File: config.mk
export PLATFORM = asap7
export DESIGN_NAME = palu_arbiter
export DESIGN_NICKNAME = d
export VERILOG_FILES = /design/src/rtl/palu_pkg.sv /design/src/rtl/palu_rr_arbiter2.sv /design/src/rtl/palu_arbiter.sv
export SDC_FILE = /design/constraint.sdc
export NUM_CORES = 1
export LEC_CHECK = 0
export ABC_AREA = 1
export BUFFER_PORTS_ARGS = -buffer_cell BUFx2_ASAP7_75t_R
export CAP_MARGIN = 20
export CORE_ASPECT_RATIO = 0.8
export CORE_MARGIN = 1
export CORE_UTILIZATION = 47
export CORNER = TC
export CTS_CLUSTER_SIZE = 40
export DETAILED_ROUTE_END_ITERATION = 16
export PLACE_DENSITY = 0.86
export SETUP_SLACK_MARGIN = 10.0
export SYNTH_ARGS = -nofsm -noshare
export SYNTH_HDL_FRONTEND = slang
export SYNTH_SLANG_ARGS = --single-unit
export TNS_END_PERCENT = 5
File: constraint.sdc
# times in ps, capacitances in fF
create_clock -name clk -period 200 [get_ports clk]
set_input_delay 60 -clock clk [delete_from_list [all_inputs] [get_ports clk]]
set_output_delay 60 -clock clk [all_outputs]
set_load 10 [all_outputs]
File: src/rtl/palu_pkg.sv
// Shared definitions for the poor-man's ALU arbiter slice.
//   state_t    : sequencer states (IDLE -> WAIT -> RESP -> IDLE)
//   SEL_*      : ALU selector encodings; bit 1 picks the logic unit
//   CNT_W      : width of the ALU latency wait counter
//   mask_carry : carry reported to a requester (the logic unit has no carry)
package palu_pkg;

  typedef enum logic [1:0] {
    IDLE = 2'd0,
    WAIT = 2'd1,
    RESP = 2'd2
  } state_t;

  localparam logic [1:0] SEL_ADD   = 2'b00;
  localparam logic [1:0] SEL_SUB   = 2'b01;
  localparam logic [1:0] SEL_LOGIC = 2'b10;

  localparam int CNT_W = 3;

  // The boolean unit's carry_out is meaningless, so it is reported as 0.
  function automatic logic mask_carry(input logic [1:0] sel, input logic carry);
    return ((sel & SEL_LOGIC) != 2'b00) ? 1'b0 : carry;
  endfunction

endpackage

File: src/rtl/palu_rr_arbiter2.sv
// Two-way round-robin arbiter with its own last-grant history.
// Ports:
//   clk, rst_n  : clock / asynchronous active-low reset
//   req_valid   : [0] requester 0 valid, [1] requester 1 valid
//   grant_take  : the granted request is being accepted this cycle
//   grant_valid : at least one requester is asking
//   grant_id    : requester that wins if accepted this cycle
module palu_rr_arbiter2 (
  input  logic       clk,
  input  logic       rst_n,
  input  logic [1:0] req_valid,
  input  logic       grant_take,
  output logic       grant_valid,
  output logic       grant_id
);

  // Reset value 1 makes requester 0 the winner of the first contested grant.
  logic last_grant_reg;

  always_comb begin
    grant_valid = |req_valid;
    grant_id    = 1'b0;
    case (req_valid)
      2'b01:   grant_id = 1'b0;
      2'b10:   grant_id = 1'b1;
      2'b11:   grant_id = ~last_grant_reg;
      default: grant_id = 1'b0;
    endcase
  end

  // History only moves on an actual acceptance, never on a bare valid.
  always_ff @(posedge clk or negedge rst_n) begin
    if (!rst_n) begin
      last_grant_reg <= 1'b1;
    end else if (grant_take && grant_valid) begin
      last_grant_reg <= grant_id;
    end
  end

endmodule

File: src/rtl/palu_arbiter.sv
// Shares one 4-bit ALU between two requesters. A round-robin winner's
// operands/selector are registered onto the ALU, the result is sampled
// ALU_LATENCY cycles later and returned on a valid/ready response channel
// tagged with the requester id.
// Ports:
//   clk, rst_n                    : clock / asynchronous active-low reset
//   reqN_valid/ready              : request handshake for requester N (0,1)
//   reqN_operand_one/two/selector : request payload for requester N
//   alu_operand_one/two, alu_selector : registered drive to the ALU
//   alu_result, alu_carry         : ALU outputs
//   rsp_valid/ready               : response handshake
//   rsp_result, rsp_carry, rsp_id : captured response and originating requester
module palu_arbiter
  import palu_pkg::*;
#(
  parameter int ALU_LATENCY = 1
) (
  input  logic       clk,
  input  logic       rst_n,
  input  logic       req0_valid,
  output logic       req0_ready,
  input  logic [3:0] req0_operand_one,
  input  logic [3:0] req0_operand_two,
  input  logic [1:0] req0_selector,
  input  logic       req1_valid,
  output logic       req1_ready,
  input  logic [3:0] req1_operand_one,
  input  logic [3:0] req1_operand_two,
  input  logic [1:0] req1_selector,
  output logic [3:0] alu_operand_one,
  output logic [3:0] alu_operand_two,
  output logic [1:0] alu_selector,
  input  logic [3:0] alu_result,
  input  logic       alu_carry,
  output logic       rsp_valid,
  input  logic       rsp_ready,
  output logic [3:0] rsp_result,
  output logic       rsp_carry,
  output logic       rsp_id
);

  generate
    if (ALU_LATENCY < 1 || ALU_LATENCY > 7) begin : g_bad_latency
      $error("palu_arbiter: ALU_LATENCY must be in 1..7");
    end
  endgenerate

  localparam logic [CNT_W-1:0] LAT_M1 = CNT_W'(ALU_LATENCY - 1);

  state_t           state_reg, state_next;
  logic [CNT_W-1:0] cnt_reg, cnt_next;
  logic [3:0]       alu_a_reg, alu_a_next;
  logic [3:0]       alu_b_reg, alu_b_next;
  logic [1:0]       alu_sel_reg, alu_sel_next;
  logic [3:0]       rsp_result_reg, rsp_result_next;
  logic             rsp_carry_reg, rsp_carry_next;
  logic             rsp_id_reg, rsp_id_next;

  logic grant_valid;
  logic grant_id;
  logic accept;

  palu_rr_arbiter2 u_rr (
    .clk         (clk),
    .rst_n       (rst_n),
    .req_valid   ({req1_valid, req0_valid}),
    .grant_take  (accept),
    .grant_valid (grant_valid),
    .grant_id    (grant_id)
  );

  // Readies are only ever offered in IDLE, so one bubble cycle separates
  // each response handshake from the next acceptance.
  assign req0_ready = accept && !grant_id;
  assign req1_ready = accept &&  grant_id;

  always_comb begin
    state_next      = state_reg;
    cnt_next        = cnt_reg;
    alu_a_next      = alu_a_reg;
    alu_b_next      = alu_b_reg;
    alu_sel_next    = alu_sel_reg;
    rsp_result_next = rsp_result_reg;
    rsp_carry_next  = rsp_carry_reg;
    rsp_id_next     = rsp_id_reg;
    accept          = 1'b0;

    case (state_reg)
      IDLE: begin
        if (grant_valid) begin
          accept       = 1'b1;
          alu_a_next   = grant_id ? req1_operand_one : req0_operand_one;
          alu_b_next   = grant_id ? req1_operand_two : req0_operand_two;
          alu_sel_next = grant_id ? req1_selector    : req0_selector;
          rsp_id_next  = grant_id;
          cnt_next     = LAT_M1;
          state_next   = WAIT;
        end
      end
      WAIT: begin
        // alu_* stay stable here; the selector used for masking is the one
        // actually presented to the ALU.
        if (cnt_reg == '0) begin
          rsp_result_next = alu_result;
          rsp_carry_next  = mask_carry(alu_sel_reg, alu_carry);
          state_next      = RESP;
        end else begin
          cnt_next = cnt_reg - 1'b1;
        end
      end
      RESP: begin
        if (rsp_ready) begin
          state_next = IDLE;
        end
      end
      default: begin
        state_next = IDLE;
      end
    endcase
  end

  always_ff @(posedge clk or negedge rst_n) begin
    if (!rst_n) begin
      state_reg      <= IDLE;
      cnt_reg        <= '0;
      alu_a_reg      <= '0;
      alu_b_reg      <= '0;
      alu_sel_reg    <= '0;
      rsp_result_reg <= '0;
      rsp_carry_reg  <= 1'b0;
      rsp_id_reg     <= 1'b0;
    end else begin
      state_reg      <= state_next;
      cnt_reg        <= cnt_next;
      alu_a_reg      <= alu_a_next;
      alu_b_reg      <= alu_b_next;
      alu_sel_reg    <= alu_sel_next;
      rsp_result_reg <= rsp_result_next;
      rsp_carry_reg  <= rsp_carry_next;
      rsp_id_reg     <= rsp_id_next;
    end
  end

  assign alu_operand_one = alu_a_reg;
  assign alu_operand_two = alu_b_reg;
  assign alu_selector    = alu_sel_reg;
  assign rsp_valid       = (state_reg == RESP);
  assign rsp_result      = rsp_result_reg;
  assign rsp_carry       = rsp_carry_reg;
  assign rsp_id          = rsp_id_reg;

endmodule

File: asap7_excerpts/config.mk
# From asap7/config.mk (excerpt)
# A value set with ?= is a default, which the design's own settings replace.
export DONT_USE_CELLS          = *x1p*_ASAP7* *xp*_ASAP7*
export DONT_USE_CELLS          += SDF* ICG*
export PLACE_DENSITY ?= 0.60
export MIN_ROUTING_LAYER       ?= M2
export MIN_CLK_ROUTING_LAYER   ?= M4
export MAX_ROUTING_LAYER       ?= M7
File: asap7_excerpts/tech.lef
# From asap7/lef/asap7_tech_1x_201209.lef (excerpt)
LAYER M2
  TYPE ROUTING ;
  DIRECTION HORIZONTAL ;
  WIDTH 0.018 ;
  PITCH 0.045 0.036 ;
END M2
LAYER M3
  TYPE ROUTING ;
  DIRECTION VERTICAL ;
  PITCH 0.036 ;
  WIDTH 0.018 ;
END M3
LAYER M4
  TYPE ROUTING ;
  DIRECTION HORIZONTAL ;
  PITCH 0.048 ;
  WIDTH 0.024 ;
END M4
LAYER M5
  TYPE ROUTING ;
  DIRECTION VERTICAL ;
  PITCH 0.048 ;
  WIDTH 0.024 ;
END M5
LAYER M6
  TYPE ROUTING ;
  DIRECTION HORIZONTAL ;
  PITCH 0.064 ;
  WIDTH 0.032 ;
END M6
LAYER M7
  TYPE ROUTING ;
  DIRECTION VERTICAL ;
  PITCH 0.064 ;
  WIDTH 0.032 ;
  TYPE ROUTING ;
  DIRECTION VERTICAL ;
END M7
# From asap7/lef/asap7sc7p5t_28_R_1x_220121a.lef (excerpt)
SITE asap7sc7p5t
  CLASS CORE ;
  SIZE 0.054 BY 0.270 ;
END asap7sc7p5t
File: asap7_excerpts/setRC.tcl
# From asap7/setRC.tcl (excerpt)
# kohm/um and fF/um, for estimates until the routed wires are extracted.
set_layer_rc -layer M2 -resistance 4.62311E-02 -capacitance 1.84542E-01
set_layer_rc -layer M3 -resistance 3.63251E-02 -capacitance 1.53955E-01
set_layer_rc -layer M4 -resistance 2.03083E-02 -capacitance 1.89434E-01
set_layer_rc -layer M5 -resistance 1.93005E-02 -capacitance 1.71593E-01
set_layer_rc -layer M6 -resistance 1.18619E-02 -capacitance 1.76146E-01
set_layer_rc -layer M7 -resistance 1.25311E-02 -capacitance 1.47030E-01
set_wire_rc -signal -resistance 3.23151E-02 -capacitance 1.73323E-01
set_wire_rc -clock -resistance 5.13971E-02 -capacitance 1.44549E-01
File: asap7_excerpts/cells.lib
/* Excerpt of the cell library that the flow read, with its values unchanged. It holds, for a
   selection of cell families, the type with the most instances after synthesis of run 1. It also
   covers part of the worst setup path after layout of run 1. Some of that path's arcs have their
   delay table, with only the index points near the path's slews and loads. Further tables are
   examples, with their first few index points only. Units and nominal conditions, the same in each
   file, are given once. Everything else is left out. */
/* asap7/lib/NLDM/asap7sc7p5t_INVBUF_RVT_TT_nldm_220122.lib.gz */
library (asap7sc7p5t_INVBUF_RVT_TT_nldm_211120) {
  delay_model : table_lookup;
  capacitive_load_unit (1,ff);
  leakage_power_unit : "1pW";
  time_unit : "1ps";
  voltage_unit : "1V";
  nom_temperature : 25;
  nom_voltage : 0.7;
  operating_conditions (PVT_0P7V_25C) {
    process : 1;
    temperature : 25;
    voltage : 0.7;
  }
  lu_table_template (delay_template_7x7_x1) {
    variable_1 : input_net_transition;
    variable_2 : total_output_net_capacitance;
  }
  cell (BUFx6f_ASAP7_75t_R) {
    area : 0.1458;
    pin (Y) {
      direction : output;
      function : "A";
      timing () {
        related_pin : "A";
        timing_sense : positive_unate;
        timing_type : combinational;
        cell_fall (delay_template_7x7_x1) {
          index_1 ("5, 10, 20, 40");
          index_2 ("2.88, 5.76, 11.52");
          values ( \
            "15.8558, 18.1043, 21.8641", \
            "17.6858, 19.9362, 23.7036", \
            "21.2604, 23.4789, 27.2467", \
            "27.2737, 29.6023, 33.501" \
          );
        }
      }
    }
    pin (A) {
      direction : input;
      capacitance : 1.20287;
    }
  }
  cell (INVx1_ASAP7_75t_R) {
    area : 0.04374;
    leakage_power () {
      value : 51.1588;
    }
    pin (Y) {
      direction : output;
      function : "!A";
    }
    pin (A) {
      direction : input;
      capacitance : 0.619928;
    }
  }
  cell (INVx3_ASAP7_75t_R) {
    area : 0.0729;
    pin (Y) {
      direction : output;
      function : "!A";
      timing () {
        related_pin : "A";
        timing_sense : negative_unate;
        timing_type : combinational;
        cell_fall (delay_template_7x7_x1) {
          index_1 ("20, 40, 80");
          index_2 ("2.88, 5.76");
          values ( \
            "10.9878, 14.9703", \
            "14.5221, 19.9901", \
            "19.1248, 26.7309" \
          );
        }
      }
    }
    pin (A) {
      direction : input;
      capacitance : 1.76686;
    }
  }
}
/* asap7/lib/NLDM/asap7sc7p5t_SEQ_RVT_TT_nldm_220123.lib */
library (asap7sc7p5t_SEQ_RVT_TT_nldm_220123) {
  lu_table_template (delay_template_7x7) {
    variable_1 : input_net_transition;
    variable_2 : total_output_net_capacitance;
  }
  power_lut_template (passive_power_template_7x1) {
    variable_1 : input_transition_time;
  }
  cell (DFFASRHQNx1_ASAP7_75t_R) {
    area : 0.37908;
    leakage_power () {
      value : 288.555;
    }
    pin (QN) {
      direction : output;
      function : "IQN";
      timing () {
        related_pin : "CLK";
        timing_sense : non_unate;
        timing_type : rising_edge;
        cell_fall (delay_template_7x7) {
          index_1 ("10, 20, 40");
          index_2 ("1.44, 2.88, 5.76");
          values ( \
            "59.8579, 68.9454, 82.3745", \
            "63.2169, 72.3062, 85.7377", \
            "68.8819, 77.9739, 91.4094" \
          );
        }
      }
    }
    pin (CLK) {
      direction : input;
      capacitance : 0.462899;
      internal_power () {
        when : "(!D * !RESETN * !SETN * !QN)";
        rise_power (passive_power_template_7x1) {
          index_1 ("5, 10");
          values ( \
            "0.267014, 0.264108" \
          );
        }
      }
    }
    pin (D) {
      direction : input;
      capacitance : 0.561679;
    }
    pin (RESETN) {
      direction : input;
      capacitance : 0.73979;
    }
    pin (SETN) {
      direction : input;
      capacitance : 1.07945;
    }
    ff (IQN,IQNN) {
      clear : "!SETN";
      clocked_on : "CLK";
      next_state : "!D";
      preset : "!RESETN";
    }
  }
}
/* asap7/lib/NLDM/asap7sc7p5t_SIMPLE_RVT_TT_nldm_211120.lib.gz */
library (asap7sc7p5t_SIMPLE_RVT_TT_nldm_211120) {
  lu_table_template (delay_template_7x7_x1) {
    variable_1 : input_net_transition;
    variable_2 : total_output_net_capacitance;
  }
  cell (NAND2x2_ASAP7_75t_R) {
    area : 0.1458;
    pin (Y) {
      direction : output;
      function : "(!A) + (!B)";
      timing () {
        related_pin : "A";
        timing_sense : negative_unate;
        timing_type : combinational;
        cell_rise (delay_template_7x7_x1) {
          index_1 ("10, 20, 40, 80");
          index_2 ("1.44, 2.88, 5.76");
          values ( \
            "12.0015, 14.9962, 20.89", \
            "15.6461, 18.69, 24.5359", \
            "21.1904, 25.2834, 32.0861", \
            "28.903, 34.6813, 43.8463" \
          );
        }
      }
    }
    pin (A) {
      direction : input;
      capacitance : 1.92205;
    }
    pin (B) {
      direction : input;
      capacitance : 2.03952;
    }
  }
  cell (NOR2x1_ASAP7_75t_R) {
    area : 0.08748;
    leakage_power () {
      value : 82.0628;
    }
    pin (Y) {
      direction : output;
      function : "(!A * !B)";
    }
    pin (A) {
      direction : input;
      capacitance : 1.00136;
    }
    pin (B) {
      direction : input;
      capacitance : 1.01718;
    }
  }
}
# [After elaboration in Yosys (flattened, before gate mapping)]
# Index checks and enable logic that the tools add are counted.
[op_classes] eq_ne=8 reduce_logical=12 order_cmp=0 bitwise_logic=1 n_mux=14 mul=0 n_shift=0 n_div=0 n_addsub=1
[op_table] cell="$mux 2" count=4
[op_table] cell="$mux 4" count=2
[op_table] cell="$eq 2x2->1 const B" count=3
[op_table] cell="$mux 3" count=2
[op_table] cell="$pmux 2 s3" count=1
[op_table] cell="$pmux 3 s2" count=1
[op_table] cell="$reduce_and 3->1" count=2
[op_table] cell="$ne 2x1->1 const B" count=2
[op_table] cell="$ne 2x2->1 const B" count=2
[op_table] cell="$reduce_and 2->1" count=2
[op_table] cell="$logic_and 1x1->1" count=3
[op_table] cell="$logic_not 3->1" count=1
[op_table] cell="$mux 1" count=3
[op_table] cell="$sub 3x1->3 const B" count=1
[op_table] cell="$eq 2x1->1 const B" count=1
[op_table] cell="$logic_not 2->1" count=1
[op_table] cell="$pmux 1 s2" count=1
[op_table] cell="$reduce_bool 2->1" count=1
[op_table] cell="$reduce_or 2->1" count=1
[op_table] cell="$logic_not 1->1" count=1
[op_table] cell="$not 1->1" count=1
[word_totals] out_inout_bits=19 elab_cells=45 n_memories=0 rom_bits=0 ram_bits=0 reg_bits=22 latchBits=0

# [Longest topological paths before layout]
# Gate-level depths: netlist of run 1.
[logic_depth] word_depth=4 mapped_depth=6

# [Cells and area by module]
# Synthesis of run 1 repeated with hierarchy kept, for this count alone.
[hier_totals] cells_unflattened=141 hier_area_um2=18.662
[modules_own_cells] module="palu_arbiter" cells_per_inst=131 seq_area_each_um2=7.961 area_per_inst_um2=17.452 n_inst=1
[modules_own_cells] module="palu_rr_arbiter2" cells_per_inst=10 seq_area_each_um2=0.379 area_per_inst_um2=1.210 n_inst=1

# [Worst setup path before layout of run 1]
# No wires, ideal clock.
[synth_path] kind="reg-to-output" startpoint="register state_reg[0]" endpoint="output port req0_ready" arrival_time_ps=186.7 stages_incl_launch_ff=5 path_buffers=0 t_required_ps=140.0 path_slack_ps=-46.7 cell_sequence="DFFASRHQNx1 -> NAND2x2 -> INVx3 -> NAND2x2 -> NOR2x1"
[synth_between] elab_chain_cells=3
[synth_lines] item="start: declaration" line="palu_arbiter.sv:50" rtl="state_t state_reg, state_next;"
[synth_lines] item="start signal: assignment" line="palu_arbiter.sv:133" rtl="state_reg <= state_next;"
[synth_lines] item="$logic_not 2->1" line="palu_arbiter.sv:88" rtl="case (state_reg)"
[synth_lines] item="$mux 1" line="palu_arbiter.sv:88"
[synth_lines] item="$logic_and 1x1->1" line="palu_arbiter.sv:74" rtl="assign req0_ready = accept && !grant_id;"
[synth_lines] item="end: declaration" line="palu_arbiter.sv:21" rtl="output logic req0_ready,"
# No other way between the ends.

# [Worst setup path after layout of run 1]
# Same ends and word-level chain as after synthesis.

# [Cells and area after synthesis of run 1, for the excerpt's cell types]
[synth_cell_usage] cell_type="INVx1" count=49 total_area_um2=2.143
[synth_cell_usage] cell_type="NOR2x1" count=23 total_area_um2=2.012
[synth_cell_usage] cell_type="DFFASRHQNx1" count=22 total_area_um2=8.340
[synth_cell_usage] cell_type="NAND2x2" count=6 total_area_um2=0.875
[synth_cell_usage] cell_type="BUFx6f" count=1 total_area_um2=0.146
[synth_cell_usage] cell_type="INVx3" count=1 total_area_um2=0.073
[synth_cell_usage] cell_type="types not in the excerpt (14)" count=70 total_area_um2=7.509
[synth_cell_usage] cell_type="all cells" count=172 total_area_um2=21.097

# [Cell delays on the worst setup path of the routed design of run 1]
# With extracted wires. A load is pins plus wire; the timer also models wire resistance, so a delay can differ from the table's value at that load.
[layout_launch] kind="reg-to-output" launch_clk_at_ps=47.5
[layout_path_arcs] cell_type="DFFASRHQNx1" pins="CLK->QN" edges="rise->fall" wire_delay_in_ps=0.0 in_slew_ps=37.0 fanout=2 load_cap_fF=2.80 arc_delay_ps=76.4 t_out_ps=123.9
[layout_path_arcs] cell_type="NAND2x2" pins="A->Y" edges="fall->rise" wire_delay_in_ps=0.3 in_slew_ps=37.9 fanout=1 load_cap_fF=1.84 arc_delay_ps=21.7 t_out_ps=145.9
[layout_path_arcs] cell_type="INVx3" pins="A->Y" edges="rise->fall" wire_delay_in_ps=0.2 in_slew_ps=21.5 fanout=3 load_cap_fF=5.15 arc_delay_ps=14.0 t_out_ps=160.0
[layout_path_arcs] cell_type="NAND2x2" pins="A->Y" edges="fall->rise" wire_delay_in_ps=1.0 in_slew_ps=17.9 fanout=2 load_cap_fF=2.96 arc_delay_ps=18.0 t_out_ps=179.1
[layout_path_arcs] cell_type="NOR2x2" pins="B->Y" edges="rise->fall" wire_delay_in_ps=0.3 in_slew_ps=21.0 fanout=1 load_cap_fF=1.25 arc_delay_ps=11.5 t_out_ps=190.9
[layout_path_arcs] cell_type="BUFx6f" pins="A->Y" edges="fall->fall" wire_delay_in_ps=0.1 in_slew_ps=12.8 fanout=1 load_cap_fF=10.30 arc_delay_ps=23.2 t_out_ps=214.2
[layout_path_end] arrival_time_ps=215.4 t_required_ps=140.0 path_slack_ps=-75.4

==> results of run 1 <==
-- kinds of logic (layout without fill, tap and decap cells) --
group	Yosys count	in the layout
compound gates	45	45
buf+inv	58	124
other cells	1	22
simple gates	46	46
flops	22	22
-- stage by stage --
stage | hold slack [ps] | cell area, µm²
5_1_grt | 16.5 | 30.2
6_report | 17.2 | 30.2
2_1_floorplan | 33.3 | 22.1
4_1_cts | 17.8 | 29.7
3_3_place_gp | 56.2 | 27.8
3_5_place_dp | 57.0 | 27.8
-- how the worst min path moves through the flow --
| stage | startpoint | to | slack (ps) | cells past startpoint |
|---|---|---|---|---|
| final | rst_n | alu_operand_two[1]$_DFFE_PN0P_ | 17 | 1 |
| after global routing | rst_n | alu_operand_two[1]$_DFFE_PN0P_ | 16 | 1 |
| after CTS | rst_n | alu_operand_two[1]$_DFFE_PN0P_ | 18 | 1 |
| after detailed placement | rsp_id$_DFFE_PN0P_ | rsp_id$_DFFE_PN0P_ | 57 | 1 |
| after global placement | rsp_id$_DFFE_PN0P_ | rsp_id$_DFFE_PN0P_ | 56 | 1 |
| after floorplan | rst_n | u_rr.last_grant_reg$_DFFE_PN1P_ | 33 | 0 |
-- layout make-up --
type / count / share of cell area
multi-input cells: 91 / 0.326
flip-flops and latches: 22 / 0.276
repair buffers: 67 / 0.229
inverters: 53 / 0.0836
well taps: 42 / 0.0406
tie cells: 22 / 0.0319
clock buffers: 4 / 0.0130
-- where the power goes --
group          internal [W]   total, W  switching [W]
Clock             0.0000323  0.0000719      0.0000396
Combinational      0.000296   0.000758       0.000462
Sequential         0.000205   0.000245      0.0000391
Total              0.000534    0.00107       0.000540
-- repair_timing --
action	CTS	global route
gates resized for setup	65	7
setup buffers	0	2
pin swaps	7	7
setup endpoints to repair	40	40
endpoints found under the hold margin	0	0
-- routing by layer --
metal,share of wire,vias to the layer above,GRT usage
M7,0,-,0
M5,0.074,0,0.0319
M4,0.11,30,0.0331
M1,-,657,-
M6,0,0,0
M3,0.46,98,0.122
M2,0.35,812,0.145
-- cells in the mapped netlist (all sizes together) --
master,number,area share
AND2,1,0.0041
AO21,10,0.041
AOI21,12,0.066
NAND2,18,0.091
OAI21,21,0.12
NOR2,25,0.11
INV,53,0.11
AO22,1,0.0062
NAND3,2,0.015
BUF,5,0.031
AOI211,1,0.0083
TIEHI,1,0.0021
DFFASRHQN,22,0.40
-- worst max-delay path, delay by kind of cell (launching register included) --
kind	cells	cell delay, ps
buf+inv	2	37
flops	1	76
simple gates	3	51
==> summary.txt, run 1 <==
Run status
  – Outcome: finished, violations left
  – Violated checks: negative setup slack

Hold path
  – Hold crit path type: in -> async

Clock network
  – Number of buffers created by CTS: 3
  – Skew-Pair Late Insertion Delay: about 48 ps
  – TritonCTS clock tree: built
  – CTS sink cnt: 22
  – Post-CTS Hold Fix Bufs: 0
  – CTS H-tree depth: 1
  – Max clock buf depth: 2
  – Clock Pin Slew Worst Setup and Hold Paths: about 37 ps
  – Root buffer cell: BUFx2

Final layout
  – Fin nets: 290
  – # fillers: approximately 220
  – Diodes inserted: 0
  – Commonest non-fill, non-tap cell in the layout: INVx1
  – Fraction of layout cells with a size suffix above 1: 0.363
  – Area of the multi-input gates: between 9 and 10 µm²
  – Finished Layout Cells: roughly 300
  – Storage cell area: around 8.3 µm²
  – Final core occ: 0.714
  – Commonest cells after routing, fill and taps aside: 41 x INVx1, 32 x BUFx2
  – Layout area overhead: 43.1%

Yosys
  – Ys Warns: 1
  – Post-synth cell types: 20
  – Synthesized-area fraction occupied by xor and xnor cells: 0
  – Main combinational cell family by area after synthesis: compound AO/OA/AOI/OAI gates
  – Syn Std Cell Area: ~21 µm²
  – Post-synthesis sequential area ratio: 0.395
  – #FFs+latches synth: 22
  – Syn avg cell area: roughly 0.12 µm²
  – Adder-cell share of the synthesized area: 0
  – Post-synthesis compound-gate area fraction: 0.238
  – Post-synthesis simple-gate area fraction: 0.220
  – Cells after Synth: between 150 and 200

STA
  – RSZ-0062 raised after global routing: yes
  – Setup ws final: -75.4 ps
  – Slew headroom: 0.688
  – Worst slew pin tran: roughly 100 ps
  – Hold Vio Cnt, Final: 0
  – Final min period: ~280 ps
  – Fmax: roughly 3.6 GHz
  – Final Setup Violations: 38
  – Fin. max-slew vios: 0
  – Worst clock skew: approximately 4 ps
  – Setup TNS: -615 ps
  – Fin crit share: 1.38

Drt
  – M4 WL: between 40 and 50 µm
  – 1st-iter DRT viols: 12
  – Vias: roughly 1,600
  – Wire length on M2: about 130 µm
  – Routed Antenna Nets: 0
  – Initial DRT Pass Iterations: 3
  – Vias per cell: 5.31
  – Routed WL: ~380 µm
  – M3 wire len: between 150 and 200 µm
  – DR DRC count: 0
  – Post-DR wirelength/cell: around 1.3 µm

Critical path
  – Crit path max fanout: 3
  – Worst reg-to-reg setup slack: -18 ps
  – CP Data Required Time: between 100 and 150 ps
  – CP Capture Point: req0_ready
  – Crit-path max cell delay: 76 ps
  – WS Path Type: reg -> out
  – Setup crit end kind: output port
  – Slowest cell on crit path: DFFASRHQNx1
  – Crit path arrival time: 215 ps
  – Worst flop-to-flop path startpoint: state_reg[0]$_DFFE_PN0P_
  – CP Launch Point: state_reg[0]$_DFFE_PN0P_
  – Startpoint types: flop
  – CP most frequent cell: NAND2x2
  – Worst r2r dst: cnt_reg[0]$_DFFE_PN0P_
  – R2r worst-path depth: 7
  – CP Cell Sequence: NAND2x2 -> INVx3 -> NAND2x2 -> NOR2x2 -> BUFx6f

Place
  – GPL Wtd Cong: approximately 0.49
  – Hpwl dp: ~310 µm
  – Port Buf Inserts: 48
  – Dpl cells: approximately 300
  – Dpl ws: -47.0 ps

Floorplan
  – DIE AREA: approximately 76 µm²
  – Core area: between 40 and 50 µm²
  – Starting Density: 0.499
  – Io pins: 49
  – DIE WIDTH: roughly 9.5 µm
  – Row cnt: 21
  – Die Height: 7.99 µm

Global route
  – Vias in the first global route: between 1,500 and 2,000
  – GRT overflow: 0
  – Total track usage: 0.0668
  – Pin count of the biggest net entering global routing: 23
  – First-pass GRT wire length: 670 µm

Pwr
  – Static leakage: 22.0 nW
  – Pwr Total: 0.00107 W
  – Pwr dens: about 36,000 nW/µm²
  – Worst VDD drop: ~0.010 V

Flow run
  – Max Cap Viol: 0
(Power assumes the default switching activity.)
==> inputs of run 2 (changes only) <==
- ABC_AREA: 1 -> default
- CORE_UTILIZATION: 47 -> 44
- PLACE_DENSITY: 0.86 -> 0.85
==> summary.txt, run 2 <==
Run status
  – Outcome: finished, violations left
  – Violated checks: negative setup slack

Clock network
  – Post-CTS Setup Inserts: 0 (unchanged)
  – Skew-Pair Late Insertion Delay: 47 ps (about the same)
  – Clock Pin Slew Worst Setup and Hold Paths: 39 ps (+2 ps)
  – Post-CTS Hold Fix Bufs: 0 (unchanged)
  – TritonCTS clock tree: built
  – Root buffer cell: BUFx2
  – Number of buffers created by CTS: 3 (unchanged)
  – Max clock buf depth: 2 (unchanged)
  – CTS sink cnt: 22 (unchanged)
  – CTS H-tree depth: 1 (unchanged)

Final layout
  – Commonest cells after routing, fill and taps aside: 32 x BUFx2, 22 x DFFASRHQNx1, 22 x TIEHIx1, 19 x BUFx6f, 15 x AND2x2
  – Fin nets: 217 (-25%)
  – Fraction of layout cells with a size suffix above 1: 0.586 (+0.223)
  – Commonest non-fill, non-tap cell in the layout: BUFx2
  – Post-route design area: 23.7 µm² (-21%)
  – Finished Layout Cells: 224 (-26%)
  – Layout area overhead: 52.7%
  – # fillers: 162 (-25%)
  – Diodes inserted: 0 (unchanged)

Critical path
  – CP Data Required Time: 140 ps (about the same)
  – Setup crit end kind: output port
  – R2r worst-path depth: 5 (-2)
  – Crit path max fanout: 3 (unchanged)
  – WS Path Type: reg -> out
  – Crit path arrival time: 208 ps (-7 ps)
  – Startpoint types: flop

Global route
  – Total track usage: 0.0737 (+0.00693)
  – Pin count of the biggest net entering global routing: 23 (unchanged)
  – GRT overflow: 0 (unchanged)
  – First-pass GRT wire length: 584 µm (-13%)
  – Vias in the first global route: 1,312 (-18%)

Yosys
  – Syn avg cell area: 0.148 µm² (+21%)
  – Syn Std Cell Area: 15.5 µm² (-26%)
  – Synthesized-area fraction occupied by xor and xnor cells: 0 (unchanged)
  – Post-synthesis simple-gate area fraction: 0.150 (-0.0697)
  – Post-synth cell types: 19 (-5.0%)
  – Leading cell type by number of instances after synthesis: INVx1
  – List of most frequent post-synthesis cells: 24 x INVx1, 22 x DFFASRHQNx1, 15 x AND2x2
  – Main flop type after synthesis: DFFASRHQNx1
  – Main combinational cell family by area after synthesis: compound AO/OA/AOI/OAI gates
  – Post-synthesis compound-gate area fraction: 0.224 (-0.0142)
  – Ys async rst share: 1.00 (unchanged)
  – Cell taking the most area after synthesis: DFFASRHQNx1
  – Post-synthesis sequential area ratio: 0.537 (+0.141)
  – Synth top area cells: DFFASRHQNx1 54%, AO221x2 9.3%, AND2x2 8.4%, INVx1 6.8%, AO21x1 5.6%
  – #FFs+latches synth: 22 (unchanged)
  – Cells after Synth: 105 (-39%)
  – Adder-cell share of the synthesized area: 0 (unchanged)
  – Top-area cell type share of the netlist area: 0.537 (+0.141)
  – Ys Warns: 1 (unchanged)

Pwr
  – Reg power frac: 0.254 (+0.026)
  – Combinational share of power: 0.666 (-0.039)
  – Worst VDD drop: 0.0106 V (+1.9%)
  – Internal power: 0.000480 W (-10%)
  – Sw Pwr: 0.000414 W (-23%)
  – Switching Fraction: 0.464 (-0.0393)
  – Static leakage: 18.9 nW (-14%)
  – Clock power share: 0.080 (+0.013)
  – Pwr dens: 37,700 nW/µm² (+5.8%)

Place
  – GPL Wtd Cong: 0.512 (+4.8%)
  – Dpl cells: 220 (-25%)
  – Port Buf Inserts: 48 (unchanged)
  – Hpwl dp: 281 µm (-10%)
  – DP Area: 21.7 µm² (-22%)

Hold path
  – Hold crit path type: in -> async

Drt
  – Initial DRT Pass Iterations: 4 (+1)
  – Wire length on M2: 111 µm (-16%)
  – Top layer in use: M5
  – Routed Antenna Nets: 0 (unchanged)
  – Routed WL: 363 µm (-4.2%)
  – M3 wire len: 186 µm (+6.9%)
  – Post-DR wirelength/cell: 1.62 µm (+29%)
  – DR DRC count: 0 (unchanged)
  – M4 WL: 31 µm (-28%)
  – 1st-iter DRT viols: 45 (+33)
  – Vias: 1,261 (-21%)
  – Vias per cell: 5.63 (+6.1%)

Floorplan
  – DIE WIDTH: 8.64 µm (-8.9%)
  – Core area: 33.8 µm² (-20%)
  – Row cnt: 19 (-9.5%)
  – DIE AREA: 63.2 µm² (-17%)
  – Io pins: 49 (unchanged)
  – Die Height: 7.32 µm (-8.5%)
  – Starting Density: 0.460 (-0.0394)

STA
  – Fin crit share: 1.34 (-0.0373)
  – Final min period: 268 ps (-7.45 ps)
  – Fin. max-slew vios: 0 (unchanged)
  – Final Setup Violations: 31 (-18%)
  – Setup ws final: -68.0 ps (+7.45 ps)
  – RSZ-0062 raised after global routing: yes
  – Hold Vio Cnt, Final: 0 (unchanged)
  – Worst slew pin tran: 95.8 ps (-3.88 ps)
  – Fmax: 3.73 GHz (+2.8%)
  – Worst clock skew: 2.44 ps (-1.62 ps)
  – Slew headroom: 0.700 (+0.0121)

Flow run
  – Max Cap Viol: 0 (unchanged)
[run 2: logic make-up (layout without fill, tap and decap cells)]
| group | count (synthesis) | count (layout) |
|---|---|---|
| other | 1 | 22 |
| and+or+nand+nor | 26 | 26 |
| DFF | 22 | 22 |
| buffers and inverters | 27 | 87 |
| AOI/OAI and AO/OA | 29 | 29 |
[run 2: metrics by stage]
stage	worst slack [ps]	setup TNS (ps)	hold slack [ps]	total power, W	utilization
2_1_floorplan	-30.7	-370	33.3	0.000615	-
3_3_place_gp	-28.6	-188	69.7	0.000721	0.643
3_5_place_dp	-30.0	-215	70.1	0.000727	0.643
4_1_cts	-68.7	-592	18.1	0.000885	0.698
5_1_grt	-73.9	-741	17.0	0.000916	0.702
6_report	-68.0	-581	15.1	0.000894	0.702
[run 2: layout make-up]
class	instances	area (µm²)	share of cell area
timing repair buffer	59	5.85	0.246
clock buffer	4	0.394	0.0166
inverter	24	1.25	0.0528
multi-input combinational	55	5.83	0.246
tap	38	1.11	0.0467
tie	22	0.962	0.0405
sequential	22	8.34	0.351
[run 2: final timing paths]
check	endpoint	start	slack (ps)
max	req0_ready	state_reg[1]$_DFFE_PN0P_	-68
min	alu_operand_two[1]$_DFFE_PN0P_	rst_n	15
max reg2reg	alu_operand_one[1]$_DFFE_PN0P_	state_reg[1]$_DFFE_PN0P_	-19
min reg2reg	rsp_id$_DFFE_PN0P_	rsp_id$_DFFE_PN0P_	69
max in group asynchronous	u_rr.last_grant_reg$_DFFE_PN1P_	rst_n	128
min in group clk	state_reg[1]$_DFFE_PN0P_	rsp_ready	31
[run 2: power by group through the flow]
stage                     Combinational (W)   Clock, W  Sequential (W)
after floorplan                    0.000392          0        0.000223
after global placement             0.000499          0        0.000222
after detailed placement           0.000504          0        0.000223
after CTS                          0.000593  0.0000717        0.000220
after global routing               0.000613  0.0000740        0.000229
final                              0.000596  0.0000714        0.000227
[run 2: repair_timing]
item,4_1_cts,5_1_grt
setup endpoints to repair,38,40
endpoints found under the hold margin,0,0
pin swaps,3,3
resized for setup,61,11
[run 2: critical path, cell delays in order (launching register included)]
cell	delay, ps
DFFASRHQNx1	71
AND2x4	26
OA211x2	38
BUFx6f	25
[run 2: layer usage]
layer / vias up / GRT usage
M7: - / 0
M2: 649 / 0.135
M5: 0 / 0.0319
M6: 0 / 0
M3: 94 / 0.165
M4: 37 / 0.0290
M1: 481 / -
==> inputs of run 3 (changes only) <==
- CORE_UTILIZATION: 44 -> 45
- PLACE_DENSITY: 0.85 -> 0.86
- SYNTH_HIERARCHICAL: default -> 1
- SYNTH_MINIMUM_KEEP_SIZE: default -> 0
==> summary.txt, run 3 <==
Run status
  – Outcome: finished, violations left
  – Violated checks: negative setup slack

Global route
  – Vias in the first global route: 1,415 (+7.9%)
  – Total track usage: 0.0721 (-0.00167)
  – First-pass GRT wire length: 617 µm (+5.7%)
  – GRT overflow: 0 (unchanged)
  – Pin count of the biggest net entering global routing: 23 (unchanged)

STA
  – Final min period: 280 ps (+11.8 ps)
  – Fin crit share: 1.40 (+0.0588)
  – Setup ws final: -79.7 ps (-11.8 ps)
  – Worst slew pin tran: 102 ps (+5.71 ps)
  – Fmax: 3.58 GHz (-4.2%)
  – Slew headroom: 0.683 (-0.0179)
  – Final Setup Violations: 36 (+16%)
  – Worst clock skew: 4.76 ps (+2.32 ps)
  – RSZ-0062 raised after global routing: yes
  – Fin. max-slew vios: 0 (unchanged)
  – Hold Vio Cnt, Final: 0 (unchanged)

Clock network
  – Max clock buf depth: 2 (unchanged)
  – Clock Pin Slew Worst Setup and Hold Paths: 38 ps (about the same)
  – TritonCTS clock tree: built
  – CTS H-tree depth: 1 (unchanged)
  – Skew-Pair Late Insertion Delay: 49 ps (+2 ps)
  – Post-CTS Hold Fix Bufs: 0 (unchanged)
  – CTS sink cnt: 22 (unchanged)
  – Root buffer cell: BUFx2
  – Number of buffers created by CTS: 3 (unchanged)

Place
  – GPL Wtd Cong: 0.525 (+2.6%)
  – Dpl ws: -65.7 ps (-35.7 ps)
  – Port Buf Inserts: 48 (unchanged)
  – Hpwl dp: 281 µm (-0.11%)

Yosys
  – Post-synthesis sequential area ratio: 0.489 (-0.0477)
  – Syn Std Cell Area: 17.1 µm² (+9.8%)
  – #FFs+latches synth: 22 (unchanged)
  – Cell taking the most area after synthesis: DFFASRHQNx1
  – Syn avg cell area: 0.134 µm² (-9.3%)
  – Leading cell type by number of instances after synthesis: INVx1
  – Top-area cell type share of the netlist area: 0.489 (-0.0477)
  – Main flop type after synthesis: DFFASRHQNx1
  – Post-synth cell types: 21 (+2)
  – List of most frequent post-synthesis cells: 34 x INVx1, 22 x DFFASRHQNx1, 11 x AOI21x1, 11 x NAND2x1, 10 x OA211x2
  – Synth top area cells: DFFASRHQNx1 49%, INVx1 8.7%, AOI21x1 7.5%, OA211x2 6.8%, NAND2x1 5.6%
  – Cells after Synth: 127 (+21%)
  – Ys async rst share: 1.00 (unchanged)
  – Ys Warns: 33 (+32)

Floorplan
  – Io pins: 49 (unchanged)
  – Die Height: 7.51 µm (+2.6%)
  – Starting Density: 0.464 (+0.00441)
  – DIE AREA: 66.7 µm² (+5.4%)
  – DIE WIDTH: 8.88 µm (+2.8%)
  – Core area: 36.7 µm² (+8.7%)
  – Row cnt: 20 (+1)

Pwr
  – Static leakage: 20.3 nW (+7.1%)
  – Worst VDD drop: 0.00848 V (-20%)
  – Pwr Total: 0.000958 W (+7.1%)
  – Pwr dens: 37,200 nW/µm² (-1.2%)

Critical path
  – WS Path Type: reg -> out
  – CP Cell Sequence: NAND2x2 -> OR2x6 -> INVx4 -> AND2x4 -> BUFx12f
  – R2r worst-path depth: 6 (+1)
  – Setup crit end kind: output port
  – Crit path arrival time: 220 ps (+12 ps)
  – Crit path max fanout: 3 (unchanged)
  – Startpoint types: flop
  – Largest delay share family, worst path: flip-flops
  – Slowest cell on crit path: DFFASRHQNx1
  – Crit-path max cell delay: 78 ps (+7 ps)
  – CP Buf/Inv Count: 2 (+1)
  – CP Depth: 5 (+2)
  – CP Data Required Time: 140 ps (about the same)

Final layout
  – Diodes inserted: 0 (unchanged)
  – Commonest cells after routing, fill and taps aside: 32 x BUFx2, 29 x INVx1, 22 x DFFASRHQNx1, 22 x TIEHIx1, 20 x BUFx6f
  – Fraction of layout cells with a size suffix above 1: 0.483 (-0.103)
  – Area of the multi-input gates: 6.82 µm² (+17%)
  – # fillers: 194 (+20%)
  – Fin nets: 242 (+12%)
  – Commonest non-fill, non-tap cell in the layout: BUFx2
  – Layout area overhead: 50.9%
  – Storage cell area: 8.34 µm² (unchanged)

Drt
  – Initial DRT Pass Iterations: 2 (-2)
  – 1st-iter DRT viols: 10 (-78%)
  – Vias: 1,394 (+11%)
  – DR DRC count: 0 (unchanged)
  – Vias per cell: 5.55 (-1.3%)
  – Post-DR wirelength/cell: 1.45 µm (-10%)
  – Routed Antenna Nets: 0 (unchanged)
  – Routed WL: 365 µm (+0.55%)

Flow run
  – Max Cap Viol: 0 (unchanged)

Hold path
  – Hold crit path type: in -> async
[run 3: area by class of cell]
class / count / area share
Clock buffer: 3 / 0.00849
Clock inverter: 1 / 0.00283
Inverter: 35 / 0.0640
Multi-Input combinational cell: 64 / 0.265
Sequential cell: 22 / 0.324
Tap cell: 40 / 0.0453
Tie cell: 22 / 0.0374
Timing Repair Buffer: 64 / 0.253
[run 3: per-layer routing]
layer  share of wire  wire length, µm  GRT usage  vias to the layer above
M3              0.52              191      0.157                       91
M2              0.33              119      0.138                      728
M4             0.079               29     0.0289                       35
M6                 0                0          0                        0
M5             0.066               24     0.0277                        0
M7                 0                0          0                        -
M1                 -                -          -                      540
[run 3: worst paths after layout]
check                                          startpoint                              end  slack, ps
hold reg to reg            alu_operand_one[0]$_DFFE_PN0P_   alu_operand_one[0]$_DFFE_PN0P_         54
min in group clk                                rsp_ready         state_reg[1]$_DFFE_PN0P_         29
max in group asynchronous                           rst_n  u_rr/last_grant_reg$_DFFE_PN1P_        133
setup reg to reg                 state_reg[0]$_DFFE_PN0P_   alu_operand_two[1]$_DFFE_PN0P_        -27
setup / recovery                 state_reg[0]$_DFFE_PN0P_                       req1_ready        -80
hold / removal                                      rst_n   alu_operand_two[3]$_DFFE_PN0P_         16
[run 3: metrics by stage]
| stage | cells | TNS [ps] | hold WS (ps) | area (µm²) | utilization |
|---|---|---|---|---|---|
| global placement | 245 | -861 | 57.6 | 23.6 | 0.643 |
| detailed placement | 245 | -891 | 57.8 | 23.6 | 0.643 |
| floorplan | 147 | -378 | 33.3 | 18.1 | - |
| finish | 251 | -926 | 16.0 | 25.7 | 0.701 |
| CTS | 250 | -924 | 17.6 | 25.6 | 0.697 |
| global route | 251 | -1151 | 17.5 | 25.7 | 0.701 |
[run 3: timing repair]
item                       in CTS  in global routing
setup buffers                   1                  1
gates resized for setup        62                  4
hold endpoints to repair        0                  0
pin swaps                      10                  4
setup endpoints to repair      40                 40
[run 3: power breakdown]
| part | internal (W) | switching (W) |
|---|---|---|
| clock network | 0.0000177 | 0.0000418 |
| registers | 0.000208 | 0.0000386 |
| logic | 0.000279 | 0.000373 |
[run 3: cells by family (layout without fill, tap and decap cells)]
logic type	count (synthesis)	in the layout	share of synthesized area
AOI/OAI and AO/OA	35	35	0.223
buffers and inverters	39	103	0.113
DFF	22	22	0.489
other	2	22	0.00513
and+or+nand+nor	29	29	0.170
